This design was run with modified .lib files in place of the original ASAP7 PDK's. Gate delays, capacitances and power were changed (see the excerpt below), so these are not the results of the original ASAP7. The PDK's .lef, .gds and wire RC files are unchanged.

===== src/rtl/bias_startup_ctrl.sv =====
// Control sequencer for the EG1D80V bias/bandgap cell: startup pulse,
// trim capture, valid qualification, VBIAS grant and fault reporting.
module bias_startup_ctrl #(
  parameter int STARTUP_CYCLES = 64,
  parameter int SETTLE_CYCLES  = 256,
  parameter int TIMEOUT_CYCLES = 1024,
  parameter int CNT_W          = 11
) (
  input  logic       CLK_I,
  input  logic       RST_N_I,
  input  logic       REQ_I,
  input  logic       VBIAS_REQ_I,
  input  logic [3:0] TRIM_BIAS_CFG_I,
  input  logic [4:0] TRIM_CURV_CFG_I,
  input  logic [4:0] TRIM_VBG_CFG_I,
  input  logic       BG_VALID_N_I,
  output logic       EN_O,
  output logic       BG_STARTUP_O,
  output logic       EN_VBIAS_O,
  output logic [3:0] TRIM_BIAS_O,
  output logic [4:0] TRIM_CURV_O,
  output logic [4:0] TRIM_VBG_O,
  output logic       READY_O,
  output logic       FAULT_O,
  output logic [2:0] STATE_O
);

  typedef enum logic [2:0] {
    stOff     = 3'd0,
    stStartup = 3'd1,
    stSettle  = 3'd2,
    stReady   = 3'd3,
    stFault   = 3'd4
  } stateT;

  localparam logic [CNT_W-1:0] cntOne =
    CNT_W'(1);
  localparam logic [CNT_W-1:0] startupLast =
    CNT_W'(STARTUP_CYCLES - 1);
  localparam logic [CNT_W-1:0] stableLast =
    CNT_W'(SETTLE_CYCLES - 1);
  localparam logic [CNT_W-1:0] timeoutLast =
    CNT_W'(TIMEOUT_CYCLES - 1);

  stateT            state;
  stateT            stateNxt;
  logic [CNT_W-1:0] cnt;
  logic [CNT_W-1:0] cntNxt;
  logic [CNT_W-1:0] stabCnt;
  logic [CNT_W-1:0] stabNxt;
  logic             vnMeta;
  logic             vnS;
  logic             stableDone;
  logic             timedOut;
  logic             enNxt;
  logic             startupNxt;
  logic             readyNxt;
  logic             faultNxt;
  logic             vbiasNxt;

  // Valid flag is asynchronous; resets to invalid.
  always_ff @(posedge CLK_I or negedge RST_N_I) begin
    if (!RST_N_I) begin
      vnMeta <= 1'b1;
      vnS    <= 1'b1;
    end else begin
      vnMeta <= BG_VALID_N_I;
      vnS    <= vnMeta;
    end
  end

  assign stableDone = !vnS && (stabCnt == stableLast);
  assign timedOut   = (cnt == timeoutLast);

  always_comb begin
    stateNxt = state;
    cntNxt   = '0;
    stabNxt  = '0;
    unique case (state)
      stOff: begin
        if (REQ_I) stateNxt = stStartup;
      end
      stStartup: begin
        cntNxt = cnt + cntOne;
        if (cnt == startupLast) stateNxt = stSettle;
      end
      stSettle: begin
        cntNxt  = cnt + cntOne;
        stabNxt = vnS ? '0 : stabCnt + cntOne;
        // A tie between stability and timeout resolves to READY.
        if (stableDone) stateNxt = stReady;
        else if (timedOut) stateNxt = stFault;
      end
      stReady: begin
        if (vnS) stateNxt = stFault;
      end
      stFault: begin
        stateNxt = stFault;
      end
      default: begin
        stateNxt = stOff;
      end
    endcase
    if (!REQ_I) stateNxt = stOff;
    // Every state entry restarts both counters from zero.
    if (stateNxt != state) begin
      cntNxt  = '0;
      stabNxt = '0;
    end
  end

  always_comb begin
    enNxt      = 1'b0;
    startupNxt = 1'b0;
    readyNxt   = 1'b0;
    faultNxt   = 1'b0;
    vbiasNxt   = 1'b0;
    unique case (1'b1)
      (stateNxt == stStartup): begin
        enNxt      = 1'b1;
        startupNxt = 1'b1;
      end
      (stateNxt == stSettle): begin
        enNxt = 1'b1;
      end
      (stateNxt == stReady): begin
        enNxt    = 1'b1;
        readyNxt = 1'b1;
        vbiasNxt = VBIAS_REQ_I;
      end
      (stateNxt == stFault): begin
        faultNxt = 1'b1;
      end
      default: begin
        enNxt = 1'b0;
      end
    endcase
  end

  always_ff @(posedge CLK_I or negedge RST_N_I) begin
    if (!RST_N_I) begin
      state   <= stOff;
      cnt     <= '0;
      stabCnt <= '0;
    end else begin
      state   <= stateNxt;
      cnt     <= cntNxt;
      stabCnt <= stabNxt;
    end
  end

  // Outputs are registered from the next state so they align with STATE_O.
  always_ff @(posedge CLK_I or negedge RST_N_I) begin
    if (!RST_N_I) begin
      EN_O         <= 1'b0;
      BG_STARTUP_O <= 1'b0;
      EN_VBIAS_O   <= 1'b0;
      READY_O      <= 1'b0;
      FAULT_O      <= 1'b0;
    end else begin
      EN_O         <= enNxt;
      BG_STARTUP_O <= startupNxt;
      EN_VBIAS_O   <= vbiasNxt;
      READY_O      <= readyNxt;
      FAULT_O      <= faultNxt;
    end
  end

  // Trims track the config only while the cell is off.
  always_ff @(posedge CLK_I or negedge RST_N_I) begin
    if (!RST_N_I) begin
      TRIM_BIAS_O <= '0;
      TRIM_CURV_O <= '0;
      TRIM_VBG_O  <= '0;
    end else if (state == stOff) begin
      TRIM_BIAS_O <= TRIM_BIAS_CFG_I;
      TRIM_CURV_O <= TRIM_CURV_CFG_I;
      TRIM_VBG_O  <= TRIM_VBG_CFG_I;
    end
  end

  assign STATE_O = state;

endmodule


===== config.mk =====
export PLATFORM = asap7
export DESIGN_NAME = bias_startup_ctrl
export DESIGN_NICKNAME = d
export VERILOG_FILES = /design/src/rtl/bias_startup_ctrl.sv
export SDC_FILE = /design/constraint.sdc
export NUM_CORES = 1
export LEC_CHECK = 0
export BUFFER_PORTS_ARGS = -buffer_cell BUFx2_ASAP7_75t_R
export CORE_MARGIN = 2
export CORE_UTILIZATION = 25
export CORNER = TC
export DETAILED_ROUTE_END_ITERATION = 6
export SLEW_MARGIN = 10
export SYNTH_ARGS = -nofsm -noshare
export SYNTH_HDL_FRONTEND = slang
export SYNTH_SLANG_ARGS = --single-unit
export TC_NLDM_LIB_FILES = /design/modified/asap7sc7p5t_AO_RVT_TT_nldm_211120.lib /design/modified/asap7sc7p5t_INVBUF_RVT_TT_nldm_220122.lib /design/modified/asap7sc7p5t_OA_RVT_TT_nldm_211120.lib /design/modified/asap7sc7p5t_SIMPLE_RVT_TT_nldm_211120.lib /design/modified/asap7sc7p5t_SEQ_RVT_TT_nldm_220123.lib

===== constraint.sdc =====
# times in ps, capacitances in fF
create_clock -name CLK_I -period 299 [get_ports CLK_I]
set_input_delay 14.95 -clock CLK_I [delete_from_list [all_inputs] [get_ports CLK_I]]
set_output_delay 14.95 -clock CLK_I [all_outputs]
set_load 2 [all_outputs]

===== asap7_excerpts/config.mk =====
# Some lines of asap7/config.mk
# The design's config.mk overrides what is set with ?=.
export DONT_USE_CELLS          = *x1p*_ASAP7* *xp*_ASAP7*
export DONT_USE_CELLS          += SDF* ICG*
export IO_PLACER_H             ?= M4
export IO_PLACER_V             ?= M5
export PLACE_DENSITY ?= 0.60
export MIN_ROUTING_LAYER       ?= M2
export MIN_CLK_ROUTING_LAYER   ?= M4
export MAX_ROUTING_LAYER       ?= M7

===== asap7_excerpts/tech.lef =====
# Some lines of asap7/lef/asap7_tech_1x_201209.lef
LAYER M2
  TYPE ROUTING ;
  DIRECTION HORIZONTAL ;
  WIDTH 0.018 ;
  PITCH 0.045 0.036 ;
END M2
LAYER M3
  TYPE ROUTING ;
  DIRECTION VERTICAL ;
  PITCH 0.036 ;
  WIDTH 0.018 ;
END M3
LAYER M4
  TYPE ROUTING ;
  DIRECTION HORIZONTAL ;
  PITCH 0.048 ;
  WIDTH 0.024 ;
END M4
LAYER M5
  TYPE ROUTING ;
  DIRECTION VERTICAL ;
  PITCH 0.048 ;
  WIDTH 0.024 ;
END M5
LAYER M6
  TYPE ROUTING ;
  DIRECTION HORIZONTAL ;
  PITCH 0.064 ;
  WIDTH 0.032 ;
END M6
LAYER M7
  TYPE ROUTING ;
  DIRECTION VERTICAL ;
  PITCH 0.064 ;
  WIDTH 0.032 ;
  TYPE ROUTING ;
  DIRECTION VERTICAL ;
END M7
# Some lines of asap7/lef/asap7sc7p5t_28_R_1x_220121a.lef
SITE asap7sc7p5t
  CLASS CORE ;
  SIZE 0.054 BY 0.270 ;
END asap7sc7p5t

===== asap7_excerpts/setRC.tcl =====
# Some lines of asap7/setRC.tcl
# Resistance in kohm and capacitance in fF, per um of wire. Final timing uses extracted values instead.
set_layer_rc -layer M2 -resistance 4.62311E-02 -capacitance 1.84542E-01
set_layer_rc -layer M3 -resistance 3.63251E-02 -capacitance 1.53955E-01
set_layer_rc -layer M4 -resistance 2.03083E-02 -capacitance 1.89434E-01
set_layer_rc -layer M5 -resistance 1.93005E-02 -capacitance 1.71593E-01
set_layer_rc -layer M6 -resistance 1.18619E-02 -capacitance 1.76146E-01
set_layer_rc -layer M7 -resistance 1.25311E-02 -capacitance 1.47030E-01
set_wire_rc -signal -resistance 3.23151E-02 -capacitance 1.73323E-01
set_wire_rc -clock -resistance 5.13971E-02 -capacitance 1.44549E-01

===== asap7_excerpts/modified/cells.lib =====
/* modified .lib: these are not the original PDK's values */
/* Excerpt of the modified library that the flow read. It holds, for a selection of cell families,
   the type with the most instances after synthesis (run 1). It also covers part of the worst setup
   path after layout (run 1). Some of that path's arcs have their delay table, with only the index
   points near the path's slews and loads. Of an arc's conditions, only those that set its delay on
   the path are kept. Further tables are examples, with their first few index points only. All files
   have the units and conditions of the first. Everything else is left out. */
/* /design/modified/asap7sc7p5t_AO_RVT_TT_nldm_211120.lib (modified) */
library (asap7sc7p5t_AO_RVT_TT_nldm_211120) {
  delay_model : table_lookup;
  capacitive_load_unit (1,ff);
  leakage_power_unit : "1pW";
  time_unit : "1ps";
  voltage_unit : "1V";
  nom_voltage : 0.7;
  lu_table_template (delay_template_7x7_x1) {
    variable_1 : input_net_transition;
    variable_2 : total_output_net_capacitance;
  }
  cell (AO21x1_ASAP7_75t_R) {
    area : 0.08748;
    leakage_power () {
      value : 157.733;
    }
    pin (Y) {
      direction : output;
      function : "(A1 * A2) + (B)";
      max_capacitance : 46.08;
    }
    pin (A1) {
      direction : input;
      capacitance : 0.45038;
    }
    pin (A2) {
      direction : input;
      capacitance : 0.461716;
    }
    pin (B) {
      direction : input;
      capacitance : 0.462297;
    }
  }
  cell (AOI211x1_ASAP7_75t_R) {
    area : 0.17496;
    pin (Y) {
      direction : output;
      function : "(!A1 * !B * !C) + (!A2 * !B * !C)";
      max_capacitance : 46.08;
      timing () {
        related_pin : "C";
        timing_sense : negative_unate;
        timing_type : combinational;
        when : "(!A1 * A2 * !B)";
        cell_rise (delay_template_7x7_x1) {
          index_1 ("10, 20, 40");
          index_2 ("0.72, 1.44");
          values ( \
            "16.2591, 21.519", \
            "19.8369, 25.0683", \
            "24.9145, 31.6878" \
          );
        }
      }
    }
    pin (A1) {
      direction : input;
      capacitance : 0.665295;
    }
    pin (A2) {
      direction : input;
      capacitance : 0.733097;
    }
    pin (B) {
      direction : input;
      capacitance : 0.713344;
    }
    pin (C) {
      direction : input;
      capacitance : 0.780994;
    }
  }
}
/* /design/modified/asap7sc7p5t_INVBUF_RVT_TT_nldm_220122.lib (modified) */
library (asap7sc7p5t_INVBUF_RVT_TT_nldm_211120) {
  lu_table_template (delay_template_7x7_x1) {
    variable_1 : input_net_transition;
    variable_2 : total_output_net_capacitance;
  }
  cell (BUFx2_ASAP7_75t_R) {
    area : 0.0729;
    leakage_power () {
      value : 178.718;
    }
    pin (Y) {
      direction : output;
      function : "A";
      max_capacitance : 92.16;
    }
    pin (A) {
      direction : input;
      capacitance : 0.480851;
    }
  }
  cell (BUFx6f_ASAP7_75t_R) {
    area : 0.1458;
    pin (Y) {
      direction : output;
      function : "A";
      max_capacitance : 184.32;
      timing () {
        related_pin : "A";
        timing_sense : positive_unate;
        timing_type : combinational;
        cell_rise (delay_template_7x7_x1) {
          index_1 ("20, 40");
          index_2 ("5.76, 11.52");
          values ( \
            "21.2469, 25.3182", \
            "26.1031, 30.2191" \
          );
        }
      }
    }
    pin (A) {
      direction : input;
      capacitance : 1.08258;
    }
  }
  cell (INVx1_ASAP7_75t_R) {
    area : 0.04374;
    leakage_power () {
      value : 69.576;
    }
    pin (Y) {
      direction : output;
      function : "!A";
      max_capacitance : 46.08;
      timing () {
        related_pin : "A";
        timing_sense : negative_unate;
        timing_type : combinational;
        cell_rise (delay_template_7x7_x1) {
          index_1 ("5, 10");
          index_2 ("0.72, 1.44");
          values ( \
            "4.97315, 7.0857", \
            "6.26354, 8.36345" \
          );
        }
      }
    }
    pin (A) {
      direction : input;
      capacitance : 0.737714;
    }
  }
}
/* /design/modified/asap7sc7p5t_OA_RVT_TT_nldm_211120.lib (modified) */
library (asap7sc7p5t_OA_RVT_TT_nldm_211120) {
  lu_table_template (delay_template_7x7_x1) {
    variable_1 : input_net_transition;
    variable_2 : total_output_net_capacitance;
  }
  cell (OA22x2_ASAP7_75t_R) {
    area : 0.1458;
    pin (Y) {
      direction : output;
      function : "(A1 * B1) + (A1 * B2) + (A2 * B1) + (A2 * B2)";
      max_capacitance : 92.16;
      timing () {
        related_pin : "A1";
        timing_sense : positive_unate;
        timing_type : combinational;
        when : "(!A2 * B1 * !B2)";
        cell_rise (delay_template_7x7_x1) {
          index_1 ("20, 40");
          index_2 ("2.88, 5.76");
          values ( \
            "30.3359, 36.6477", \
            "36.0783, 42.3985" \
          );
        }
      }
    }
    pin (A1) {
      direction : input;
      capacitance : 0.55818;
    }
    pin (A2) {
      direction : input;
      capacitance : 0.59758;
    }
    pin (B1) {
      direction : input;
      capacitance : 0.510155;
    }
    pin (B2) {
      direction : input;
      capacitance : 0.565752;
    }
  }
  cell (OAI21x1_ASAP7_75t_R) {
    area : 0.11664;
    leakage_power () {
      value : 203.123;
    }
    pin (Y) {
      direction : output;
      function : "(!A1 * !A2) + (!B)";
      max_capacitance : 46.08;
    }
    pin (A1) {
      direction : input;
      capacitance : 1.13465;
    }
    pin (A2) {
      direction : input;
      capacitance : 0.971547;
    }
    pin (B) {
      direction : input;
      capacitance : 1.2757;
    }
  }
}
/* /design/modified/asap7sc7p5t_SIMPLE_RVT_TT_nldm_211120.lib (modified) */
library (asap7sc7p5t_SIMPLE_RVT_TT_nldm_211120) {
  lu_table_template (delay_template_7x7_x1) {
    variable_1 : input_net_transition;
    variable_2 : total_output_net_capacitance;
  }
  power_lut_template (power_template_7x7_x1) {
    variable_1 : input_transition_time;
    variable_2 : total_output_net_capacitance;
  }
  cell (AND2x2_ASAP7_75t_R) {
    area : 0.08748;
    leakage_power () {
      value : 251.64;
    }
    pin (Y) {
      direction : output;
      function : "(A * B)";
      max_capacitance : 92.16;
      internal_power () {
        related_pin : "B";
        rise_power (power_template_7x7_x1) {
          index_1 ("5, 10, 20");
          index_2 ("1.44, 2.88, 5.76");
          values ( \
            "0.169844, 0.177533, 0.185407", \
            "0.166564, 0.174168, 0.182222", \
            "0.160654, 0.165068, 0.172092" \
          );
        }
      }
    }
    pin (A) {
      direction : input;
      capacitance : 0.45916;
    }
    pin (B) {
      direction : input;
      capacitance : 0.500006;
    }
  }
  cell (AND5x2_ASAP7_75t_R) {
    area : 0.2916;
    pin (Y) {
      direction : output;
      function : "(A * B * C * D * E)";
      max_capacitance : 368.64;
      timing () {
        related_pin : "B";
        timing_sense : positive_unate;
        timing_type : combinational;
        cell_rise (delay_template_7x7_x1) {
          index_1 ("10, 20, 40");
          index_2 ("5.76, 11.52, 23.04");
          values ( \
            "41.0561, 52.736, 73.8782", \
            "43.1689, 54.8506, 76.0007", \
            "47.2246, 58.9556, 80.114" \
          );
        }
      }
    }
    pin (A) {
      direction : input;
      capacitance : 0.947544;
    }
    pin (B) {
      direction : input;
      capacitance : 0.901522;
    }
    pin (C) {
      direction : input;
      capacitance : 0.928927;
    }
    pin (D) {
      direction : input;
      capacitance : 0.900237;
    }
    pin (E) {
      direction : input;
      capacitance : 0.888187;
    }
  }
  cell (NAND2x1_ASAP7_75t_R) {
    area : 0.08748;
    leakage_power () {
      value : 116.781;
    }
    pin (Y) {
      direction : output;
      function : "(!A) + (!B)";
      max_capacitance : 46.08;
      timing () {
        related_pin : "A";
        timing_sense : negative_unate;
        timing_type : combinational;
        cell_rise (delay_template_7x7_x1) {
          index_1 ("5, 10, 20");
          index_2 ("0.72, 1.44");
          values ( \
            "12.3487, 15.8761", \
            "14.3901, 18.0333", \
            "18.7433, 22.3179" \
          );
        }
      }
    }
    pin (A) {
      direction : input;
      capacitance : 0.950576;
    }
    pin (B) {
      direction : input;
      capacitance : 0.950718;
    }
  }
  cell (NOR3x1_ASAP7_75t_R) {
    area : 0.16038;
    leakage_power () {
      value : 81.5068;
    }
    pin (Y) {
      direction : output;
      function : "(!A * !B * !C)";
      max_capacitance : 46.08;
      timing () {
        related_pin : "A";
        timing_sense : negative_unate;
        timing_type : combinational;
        cell_rise (delay_template_7x7_x1) {
          index_1 ("5, 10, 20");
          index_2 ("0.72, 1.44, 2.88");
          values ( \
            "6.78088, 8.99181, 13.2865", \
            "7.77747, 10.0497, 14.3125", \
            "9.55111, 12.1642, 16.4452" \
          );
        }
      }
    }
    pin (A) {
      direction : input;
      capacitance : 1.22373;
    }
    pin (B) {
      direction : input;
      capacitance : 1.18874;
    }
    pin (C) {
      direction : input;
      capacitance : 1.14874;
    }
  }
  cell (OR2x2_ASAP7_75t_R) {
    area : 0.08748;
    leakage_power () {
      value : 151.688;
    }
    pin (Y) {
      direction : output;
      function : "(A) + (B)";
      max_capacitance : 92.16;
    }
    pin (A) {
      direction : input;
      capacitance : 0.506717;
    }
    pin (B) {
      direction : input;
      capacitance : 0.520764;
    }
  }
  cell (OR4x1_ASAP7_75t_R) {
    area : 0.10206;
    pin (Y) {
      direction : output;
      function : "(A) + (B) + (C) + (D)";
      max_capacitance : 46.08;
      timing () {
        related_pin : "C";
        timing_sense : positive_unate;
        timing_type : combinational;
        cell_fall (delay_template_7x7_x1) {
          index_1 ("10, 20, 40");
          index_2 ("0.72, 1.44");
          values ( \
            "26.6559, 29.5868", \
            "28.1115, 31.0533", \
            "30.8894, 33.8219" \
          );
        }
      }
    }
    pin (A) {
      direction : input;
      capacitance : 0.596175;
    }
    pin (B) {
      direction : input;
      capacitance : 0.551855;
    }
    pin (C) {
      direction : input;
      capacitance : 0.547777;
    }
    pin (D) {
      direction : input;
      capacitance : 0.567232;
    }
  }
  cell (OR5x1_ASAP7_75t_R) {
    area : 0.11664;
    pin (Y) {
      direction : output;
      function : "(A) + (B) + (C) + (D) + (E)";
      max_capacitance : 46.08;
      timing () {
        related_pin : "B";
        timing_sense : positive_unate;
        timing_type : combinational;
        cell_fall (delay_template_7x7_x1) {
          index_1 ("20, 40");
          index_2 ("0.72, 1.44, 2.88, 5.76");
          values ( \
            "31.2965, 34.5708, 39.7893, 48.3369", \
            "34.4565, 37.6853, 42.8994, 51.4432" \
          );
        }
      }
    }
    pin (A) {
      direction : input;
      capacitance : 0.516661;
    }
    pin (B) {
      direction : input;
      capacitance : 0.469667;
    }
    pin (C) {
      direction : input;
      capacitance : 0.468006;
    }
    pin (D) {
      direction : input;
      capacitance : 0.468636;
    }
    pin (E) {
      direction : input;
      capacitance : 0.505944;
    }
  }
  cell (TIEHIx1_ASAP7_75t_R) {
    area : 0.04374;
    leakage_power () {
      value : 0.719003;
    }
    pin (H) {
      direction : output;
      function : "1";
    }
  }
  cell (XOR2x2_ASAP7_75t_R) {
    area : 0.16038;
    leakage_power () {
      value : 227.33;
    }
    pin (Y) {
      direction : output;
      function : "(A * !B) + (!A * B)";
      max_capacitance : 92.16;
      timing () {
        related_pin : "A";
        timing_sense : positive_unate;
        timing_type : combinational;
        when : "!B";
        cell_rise (delay_template_7x7_x1) {
          index_1 ("5, 10");
          index_2 ("1.44, 2.88");
          values ( \
            "30.4605, 35.6264", \
            "32.0556, 37.218" \
          );
        }
      }
      internal_power () {
        related_pin : "B";
        when : "!A";
        rise_power (power_template_7x7_x1) {
          index_1 ("5, 10, 20");
          index_2 ("1.44, 2.88, 5.76");
          values ( \
            "0.221826, 0.228763, 0.237632", \
            "0.218687, 0.226007, 0.234998", \
            "0.215564, 0.222083, 0.227304" \
          );
        }
      }
    }
    pin (A) {
      direction : input;
      capacitance : 0.782711;
    }
    pin (B) {
      direction : input;
      capacitance : 0.826226;
    }
  }
}
/* /design/modified/asap7sc7p5t_SEQ_RVT_TT_nldm_220123.lib (modified) */
library (asap7sc7p5t_SEQ_RVT_TT_nldm_220123) {
  lu_table_template (delay_template_7x7) {
    variable_1 : input_net_transition;
    variable_2 : total_output_net_capacitance;
  }
  power_lut_template (passive_power_template_7x1) {
    variable_1 : input_transition_time;
  }
  cell (DFFASRHQNx1_ASAP7_75t_R) {
    area : 0.37908;
    leakage_power () {
      value : 441.489;
    }
    pin (QN) {
      direction : output;
      function : "IQN";
      max_capacitance : 46.08;
      timing () {
        related_pin : "CLK";
        timing_sense : non_unate;
        timing_type : rising_edge;
        cell_fall (delay_template_7x7) {
          index_1 ("10, 20, 40");
          index_2 ("0.72, 1.44, 2.88");
          values ( \
            "49.1653, 54.4707, 62.7403", \
            "52.2205, 57.5274, 65.7986", \
            "57.3693, 62.6825, 70.9562" \
          );
        }
      }
    }
    pin (CLK) {
      direction : input;
      capacitance : 0.481415;
      internal_power () {
        when : "(!D * !RESETN * !SETN * !QN)";
        rise_power (passive_power_template_7x1) {
          index_1 ("5, 10");
          values ( \
            "0.419212, 0.41465" \
          );
        }
      }
    }
    pin (D) {
      direction : input;
      capacitance : 0.584146;
    }
    pin (RESETN) {
      direction : input;
      capacitance : 0.769382;
    }
    pin (SETN) {
      direction : input;
      capacitance : 1.12263;
    }
    ff (IQN,IQNN) {
      clear : "!SETN";
      clocked_on : "CLK";
      next_state : "!D";
      preset : "!RESETN";
    }
  }
}

Results with the modified .lib:
# The excerpt's cells in the synthesized netlist (run 1)
# cell count total_area_um2
set synth_cell_usage {}
lappend synth_cell_usage {DFFASRHQNx1 45 17.059}
lappend synth_cell_usage {INVx1 23 1.006}
lappend synth_cell_usage {AND2x2 17 1.487}
lappend synth_cell_usage {AO21x1 13 1.137}
lappend synth_cell_usage {XOR2x2 10 1.604}
lappend synth_cell_usage {OR2x2 9 0.787}
lappend synth_cell_usage {AND5x2 6 1.750}
lappend synth_cell_usage {OAI21x1 6 0.700}
lappend synth_cell_usage {BUFx2 6 0.437}
lappend synth_cell_usage {OR4x1 4 0.408}
lappend synth_cell_usage {NAND2x1 4 0.350}
lappend synth_cell_usage {AOI211x1 2 0.350}
lappend synth_cell_usage {NOR3x1 2 0.321}
lappend synth_cell_usage {BUFx6f 2 0.292}
lappend synth_cell_usage {OA22x2 1 0.146}
lappend synth_cell_usage {OR5x1 1 0.117}
lappend synth_cell_usage {TIEHIx1 1 0.044}
lappend synth_cell_usage {{other types (21)} 63 6.634}
lappend synth_cell_usage {total 215 34.628}

# Cell delays on the worst setup path of the routed design (run 1)
# Loads are pin plus wire capacitance. Wire resistance can move a delay away from a plain table lookup.
dict set report layout_path_start {
  path_type {register to register}
  launch_clock_arrival_ps 54.4
}
# cell pins edges input_wire_delay_ps input_transition_ps fanout output_load_fF arc_delay_ps out_arrival_ps
set layout_arcs {}
lappend layout_arcs {DFFASRHQNx1 {CLK -> QN} {rise -> fall} 0.0 25.0 3 2.32 63.7 118.1}
lappend layout_arcs {OR5x1 {B -> Y} {fall -> fall} 0.2 31.7 3 2.07 38.6 156.9}
lappend layout_arcs {OR4x1 {C -> Y} {fall -> fall} 0.2 19.2 2 1.02 29.2 186.3}
lappend layout_arcs {AO32x1 {A2 -> Y} {fall -> fall} 0.1 11.6 2 1.47 40.2 226.5}
lappend layout_arcs {AOI211x1 {C -> Y} {fall -> rise} 0.1 20.6 1 0.70 19.8 246.5}
lappend layout_arcs {OA22x2 {A1 -> Y} {rise -> rise} 0.1 25.0 4 3.84 33.8 280.4}
lappend layout_arcs {BUFx6f {A -> Y} {rise -> rise} 0.2 22.6 7 6.39 21.9 302.5}
lappend layout_arcs {AND5x2 {B -> Y} {rise -> rise} 1.1 14.2 1 1.06 32.4 336.0}
dict set report layout_path_end {
  arrival_time_ps 336.2
  required_time_ps 341.1
  setup_slack_ps 4.9
}

Results with the modified .lib:
==> metrics, run 1 <==
asr flop ratio synth 1.00; M4 wire len 66 um; YS warnings 1; area share of the largest cell type after synthesis 0.493; Initial Util 0.262; Iteration-0 DRC Markers 38; Sw Ratio 0.260; first-pass GRT wire length 1.14 mm; largest area contributor in the netlist DFFASRHQNx1; Inserted Clock Buffers 5; CP required 341 ps; fin crit share 0.983; clock group share of total power 0.283; Clock transition at path regs 25 ps; crit path from cnt[7]; Detailed Place HPWL 525 um; final WL 733 um; Fill cells about 620; highest ir drop seen on vdd 2.08 mV; I/O pin count 41; Total Routing Usage GR 0.0350; final hold slack 3.77 ps; M3 WL 339 um; Avg Synthesized Cell Area 0.161 um2; reg-to-reg slack, setup 5 ps; Psw approximately 0.09 mW; Post-Layout Cell Count 442; Max Buffers Root-to-Sink 2; Max Freq 3400 MHz; worst r2r dst stabCnt[0]; Netlist cell types 38; area grow syn2layout 36.8%; GPL Wtd Cong about 0.53; DR DRC count 0; crit path kind flop to flop; setup repair after global routing missed its margin true; sequential power share 0.558; Mapped Area between 30 and 40 um2; # diodes 0; share of layout cells above drive strength 1 0.506; DIE HEIGHT 15.8 um; post-synthesis instance total 215; CP Launch Type flop; Synth Register Bits 45; # placed instances 398; outcome finished, final reports clean; Placed Area 43.2 um2; Cell Pwr Density 7330 nW/um2; DIE WIDTH about 16 um; vias in the first global route 2367; clock latency on the worst-skew pair ~56 ps; Leak a little under 50 nW; clk_skew 3.50 ps; via count 2527; Internal 0.257 mW; H-tree levels 2; Worst EP arrival 336 ps; Die ar. 249 um2; Final setup viols 0; ranking of synthesized cells by area DFFASRHQNx1 (49%), AND5x2 (5.1%), XOR2x2 (4.6%); count of input and output buffers 40; total gr overflow 0; Worst Tran Pin Value 114 ps; Comb power frac 0.159; Max FO, Critical Path 7; root buf cell BUFx4; maxcap violations 0; Final Instance Area 47.4 um2; CTS tree done; fin. max-slew vios 0; Slew HR 0.643; nets between 300 and 400; Vias/cell 5.72; commonest cells after routing, fill and taps aside BUFx2 (68), DFFASRHQNx1 (45), TIEHIx1 (45), BUFx3 (34), INVx1 (23); row count 42; worst r2r src cnt[7]; largest net degree at the start of global routing 25; Fin. Hold Viols 0; CP endpoint stabCnt[0]; post-layout minimum cycle time 294 ps; class of the tightest hold or removal check input port to asynchronous set/reset pin; Final ANT Viol Nets 0; commonest non-fill, non-tap cell in the layout BUFx2; 1st-pass router iterations 3; clk sink count 45; WL M2 309 um; cell count of the worst reg-to-reg path 7; register area share after synthesis 0.493; Synth Flop Type DFFASRHQNx1; Core ar. between 100 and 150 um2; wire per inst 1.66 um; Worst setup EP type flop
[power by group through the flow]
stage	clock network (mW)	logic (mW)	registers (mW)
CTS	0.101	0.0544	0.194
global route	0.106	0.0589	0.194
finish	0.0982	0.0554	0.194
global placement	0	0.0484	0.200
detailed placement	0	0.0485	0.200
floorplan	0	0.0315	0.200
[logic make-up (layout without fill, tap and decap cells)]
group	Yosys count	count (layout)	synth area share
and+or+nand+nor	83	83	0.266
DFF	45	45	0.493
buffers and inverters	39	137	0.0720
AOI/OAI and AO/OA	35	36	0.112
xor gates and xnor gates	12	12	0.0556
other	1	45	0.00126
[timing repair]
action,in CTS,in global routing
hold buffers,27,0
gates resized for setup,0,6
pin swaps,0,16
setup buffers,1,6
cloned,0,2
setup endpoints to repair,5,8
endpoints found under the hold margin,47,0
[critical path, stage by stage, from the launching register on]
cell	delay (ps)
DFFASRHQNx1	64
OR5x1	39
OR4x1	29
AO32x1	40
AOI211x1	20
OA22x2	34
BUFx6f	22
AND5x2	32
[metal layers]
layer	share of wire	track usage	up-vias
M7	0	0	-
M3	0.46	0.0664	130
M4	0.090	0.0136	22
M1	-	-	978
M2	0.42	0.0811	1397
M5	0.025	0.00999	0
M6	0	0	0
[cell usage after synthesis, drive strengths merged, types with 3 or more instances]
library cell and n:
DFFASRHQN 45, INV 25, AND2 17, AND3 15
BUF 14, AO21 13, AND4 10, OR2 10
XOR2 10, AND5 9, OR3 9, OA21 6
OAI21 6, NAND2 4, OR4 4, AO32 3
[flip-flops by register name (all words and copies together), names as in the netlist]
register	count
BG_STARTUP_O	1
FAULT_O	1
STATE_O	2
TRIM_CURV_O	5
EN_O	1
cnt	11
TRIM_VBG_O	5
EN_VBIAS_O	1
stabCnt	11
vnMeta	1
READY_O	1
TRIM_BIAS_O	4
vnS	1
[per-stage QoR]
stage          power (mW)  setup WS [ps]  utilization  setup TNS (ps)
2_1_floorplan       0.231          0.348            -               0
3_3_place_gp        0.248           4.47        0.327               0
3_5_place_dp        0.248          -1.07        0.327           -1.07
4_1_cts             0.349           2.24        0.348               0
5_1_grt             0.359          -6.29        0.358           -53.9
6_report            0.347           4.94        0.358               0
[cell type report]
class,instances,area (um2),area share
flip-flops and latches,45,17.1,0.360
multi-input cells,131,15.7,0.331
repair buffers,104,8.30,0.175
well taps,84,2.45,0.0517
tie cells,45,1.97,0.0416
inverters,25,1.17,0.0246
clock buffers,7,0.700,0.0148
clock inverters,1,0.0729,0.00154
[worst min-delay path by stage]
stage                 endpoint  slack (ps)
global route            vnMeta           4
detailed placement      vnMeta          21
floorplan               vnMeta          -9
CTS                 stabCnt[5]           5
finish              stabCnt[5]           4
global placement        vnMeta          21
Power figures use the tool's default switching activity.
==> run 2: changes to the inputs <==
Settings changed: CELL_PAD_IN_SITES_DETAIL_PLACEMENT set to 1, CELL_PAD_IN_SITES_GLOBAL_PLACEMENT set to 2, PLACE_DENSITY_LB_ADDON set to 0.1.
Results with the modified .lib:
==> run 2 against run 1 <==
Setup slack got worse by 0.16 ps. Critical endpoint unchanged. Highest routed layer unchanged. Critical path depth is the same. Power rose by 0.26%. Die area stayed put. Flip-flop and latch count is the same. Largest power group unchanged. Cell area is 0.18% higher. Global-route usage is 0.57 points higher.
==> metrics, run 2 (synthesis gave the netlist of run 1 again) <==
outcome finished, final reports clean; row count 42; Worst setup EP type flop; Vias/cell 5.66; worst r2r src cnt[7]; Slew HR 0.714; Clock transition at path regs approximately 26 ps; area grow syn2layout 37.1%; first-pass GRT wire length around 1.3 mm; CP Launch Type flop; share of layout cells above drive strength 1 0.506; Largest regs cnt (11), stabCnt (11); via count 2513; GPL Wtd Cong 0.528; root buf cell BUFx4; highest ir drop seen on vdd roughly 2.2 mV; cell count of the worst reg-to-reg path 7; Cell Pwr Density 7340 nW/um2; CTS tree done; Initial Util 0.262; Final setup viols 0; nets 378; fin crit share 0.984; pre-CTS WS -1.60 ps; setup repair after global routing missed its margin true; commonest cells after routing, fill and taps aside BUFx2 (68), DFFASRHQNx1 (45), TIEHIx1 (45), BUFx3 (34), INVx1 (23); cell chain of the critical path OR5x1 -> OR4x1 -> AO32x1 -> AOI211x1 -> OA22x2 -> BUFx6f -> AND5x2; max incr delay on CP 62 ps; final WL 832 um; largest net degree at the start of global routing 20; DIE WIDTH 15.8 um; CP required 342 ps; Leak 49.5 nW; Worst Tran Pin Value about 92 ps; DR DRC count 0; DIE HEIGHT 15.8 um; Max Buffers Root-to-Sink 2; final hold slack 4.92 ps; Die ar. 249 um2; Iteration-0 DRC Markers 33; Placed Area about 44 um2; commonest non-fill, non-tap cell in the layout BUFx2; Total Routing Usage GR 0.0407; total gr overflow 0; Post-Layout Cell Count approximately 440; crit path max-delay cell type DFFASRHQNx1; crit path kind flop to flop; # placed instances 402; clk_skew 3.78 ps; Core ar. between 100 and 150 um2; Max FO, Critical Path 5; count of input and output buffers 40; Final ANT Viol Nets 0; Detailed Place HPWL 583 um; fin. max-slew vios 0; CP endpoint stabCnt[0]; # diodes 0; Max Freq 3400 MHz; reg-to-reg slack, setup 5 ps; worst r2r dst stabCnt[0]; maxcap violations 0; vias in the first global route 2432; Inserted Clock Buffers 5; H-tree levels 2; clock latency on the worst-skew pair roughly 57 ps; class of the tightest hold or removal check input port to flop; Final Instance Area between 40 and 50 um2; Fin. Hold Viols 0; I/O pin count a little over 40; clk sink count 45; post-layout minimum cycle time 294 ps; Worst EP arrival 338 ps; setup ws final 4.78 ps; wire per inst 1.87 um; 1st-pass router iterations 2; crit path from cnt[7]
## run 2: cell types whose count changed in the layout (fill, tap and decap cells not counted), sizes merged
cell	before	now
INV	26	28
## run 2: worst max-delay path: cells and delay by family (launching register included)
family	cells	cell delay (ps)
DFF	1	62
and+or+nand+nor	3	99
AOI/OAI and AO/OA	3	97
buffers and inverters	1	22
## run 2: per-layer routing
layer | routed length [um] | global-route usage | vias up
M5 | 23 | 0.0126 | 0
M3 | 376 | 0.0744 | 75
M6 | 0 | 0 | 0
M1 | - | - | 982
M2 | 380 | 0.0963 | 1433
M4 | 51 | 0.0160 | 23
M7 | 0 | 0 | -
## run 2: cell type report
| cell class | instances | area (um2) |
|---|---|---|
| timing repair buffer | 106 | 8.51 |
| sequential | 45 | 17.1 |
| multi-input combinational | 131 | 15.6 |
| clock inverter | 3 | 0.204 |
| tie | 45 | 1.97 |
| clock buffer | 5 | 0.510 |
| tap | 84 | 2.45 |
| inverter | 25 | 1.17 |
| fill | 792 | 84.8 |
## run 2: power by group
part / internal, mW / switching, mW
registers: 0.191 / 0.00253
clock network: 0.0336 / 0.0640
logic: 0.0273 / 0.0298
total: 0.252 / 0.0963
## run 2: how the worst min path moves through the flow
stage / depth (start not counted) / start / to
6_report: 4 / BG_VALID_N_I / vnMeta
5_1_grt: 4 / BG_VALID_N_I / vnMeta
4_1_cts: 4 / BG_VALID_N_I / vnMeta
3_5_place_dp: 1 / BG_VALID_N_I / vnMeta
3_3_place_gp: 1 / BG_VALID_N_I / vnMeta
2_1_floorplan: 0 / RST_N_I / vnMeta
## run 2: timing repair
action | CTS | global route
gates cloned | 0 | 2
gates resized for setup | 1 | 3
setup buffers | 2 | 2
hold endpoints to repair | 45 | 0
pin swaps | 2 | 17
hold buffers | 28 | 0
endpoints found under the setup margin | 5 | 10
## run 2: stage by stage
step           power [mW]  utilization  TNS (ps)
6_report            0.348        0.359         0
5_1_grt             0.363        0.359     -50.7
4_1_cts             0.354        0.353         0
3_5_place_dp        0.250        0.330     -1.60
3_3_place_gp        0.250        0.330    -0.338
2_1_floorplan       0.231            -         0
==> run 3: changes to the inputs <==
Settings changed: CTS_BUF_LIST set to BUFx8_ASAP7_75t_R.
Results with the modified .lib:
==> run 3 against run 2 <==
Register-to-register slack hardly changed. Cell count down 4.1%. Clock-buffer cell count did not move. Wire length decreased by 2.5%. First-iteration DRC count decreased by 27%. Sequential share of layout area rose by 0.73 points. Maximum frequency increased by 0.10%.
==> metrics, run 3 (synthesis gave the netlist of run 1 again) <==
CTS tree done; cell chain of the critical path OR5x1 -> OR4x1 -> AO32x1 -> AOI211x1 -> OA22x2 -> BUFx6f -> AND5x2; GPL Wtd Cong 0.528; Worst EP arrival 327 ps; DIE HEIGHT ~16 um; Worst setup EP type flop; Inserted Clock Buffers 5; share of layout cells above drive strength 1 0.480; setup repair after global routing missed its margin true; # diodes 0; Max FO, Critical Path 5; class of the tightest hold or removal check input port to asynchronous set/reset pin; Final Instance Area ~47 um2; CP Launch Type flop; outcome finished, final reports clean; Fin. Hold Viols 0; 1st-pass router iterations 4; fin. max-slew vios 0; nets 360; CP required between 300 and 400 ps; Final ANT Viol Nets 0; root buf cell BUFx8; final WL 811 um; largest net degree at the start of global routing 30; Leak 48.7 nW; Worst Tran Pin Value about 140 ps; commonest non-fill, non-tap cell in the layout BUFx2; area grow syn2layout 34.3%; clk_skew ~2.6 ps; Slew HR 0.547; Layout Utilization 0.352; total gr overflow 0; Fill cells 771; crit path kind flop to flop; Max Buffers Root-to-Sink 2; Clock transition at path regs 17 ps; highest ir drop seen on vdd around 2.6 mV; count of input and output buffers 40; pre-CTS WS -1.60 ps; Detailed Place HPWL 583 um; H-tree levels 2; first-pass GRT wire length 1.25 mm; crit path max-delay cell type DFFASRHQNx1; # placed instances around 400; commonest cells after routing, fill and taps aside BUFx2 (50), DFFASRHQNx1 (45), TIEHIx1 (45), BUFx3 (34), INVx1 (23); Placed Area 43.7 um2; Vias/cell 5.71; Initial Util 0.262; Cell Pwr Density 8020 nW/um2; Max Freq 3400 MHz; Total Routing Usage GR 0.0396; DR DRC count 0; Iteration-0 DRC Markers 24; Largest regs cnt (11), stabCnt (11); Multi-input gate area 15.6 um2; wire per inst 1.90 um; clk sink count 45; Power Total approximately 0.37 mW; Die ar. 249 um2; max incr delay on CP between 50 and 60 ps; via count 2433; DIE WIDTH about 16 um; Core ar. about 130 um2; I/O pin count 41; vias in the first global route between 2000 and 2500; row count 42; setup ws final between 5 and 6 ps; fin crit share 0.983; Final setup viols 0; Post-Layout Cell Count 426; clock latency on the worst-skew pair 48 ps; register area 17.1 um2; maxcap violations 0; post-layout minimum cycle time 294 ps
==> run 3: cell count changes in the layout (fill, tap and decap cells not counted) <==
cell   before  now
BUFx8       0    5
BUFx4       5    0
BUFx2      68   50
==> run 3: final timing paths <==
kind,startpoint,end,slack (ps),depth (start not counted)
worst min register to register,vnMeta,vnS,41,1
worst max-delay path,cnt[7],stabCnt[0],5,7
worst max register to register,cnt[7],stabCnt[0],5,7
max in group asynchronous,RST_N_I,cnt[2],201,3
min in group CLK_I,REQ_I,READY_O,3,2
worst min-delay path,RST_N_I,TRIM_BIAS_O[3],2,2
==> run 3: final cells by class <==
type / count / share of cell area
tie cells: 45 / 0.0423
clock inverters: 3 / 0.00439
repair buffers: 88 / 0.155
clock buffers: 5 / 0.0188
multi-input cells: 131 / 0.335
inverters: 25 / 0.0251
well taps: 84 / 0.0527
flip-flops and latches: 45 / 0.367
==> run 3: critical path: cells and delay by family, from the launching register on <==
| family | cells | cell delay [ps] |
|---|---|---|
| buffers and inverters | 1 | 22 |
| flip-flops | 1 | 59 |
| AO/OA/AOI/OAI | 3 | 97 |
| AND/OR/NAND/NOR | 3 | 99 |
==> run 3: report_power, final <==
part / total [mW] / leakage [nW] / internal, mW / switching (mW)
logic: 0.0533 / 36.1 / 0.0245 / 0.0287
clock network: 0.125 / 1.84 / 0.0586 / 0.0663
registers: 0.195 / 10.7 / 0.192 / 0.00251
==> run 3: what timing repair did <==
item / 4_1_cts / 5_1_grt
hold buffers: 10 / 0
resized for setup: 1 / 3
pin swaps: 0 / 17
endpoints found under the hold margin: 31 / 0
endpoints found under the setup margin: 1 / 10
setup buffers: 1 / 3
cloned: 0 / 2
==> run 3: stage by stage <==
step	hold WS, ps	TNS, ps
after floorplan	-9.32	0
after global placement	21.0	-0.338
after detailed placement	20.8	-1.60
after CTS	1.47	0
after global routing	2.14	-35.7
final	1.85	0
==> run 3: per-layer routing <==
metal	routed length [um]	GRT usage	share of wire	up-vias
M6	0	0	0	0
M2	363	0.0936	0.45	1385
M5	21	0.0123	0.026	0
M4	52	0.0160	0.064	23
M1	-	-	-	946
M7	0	0	0	-
M3	373	0.0722	0.46	79
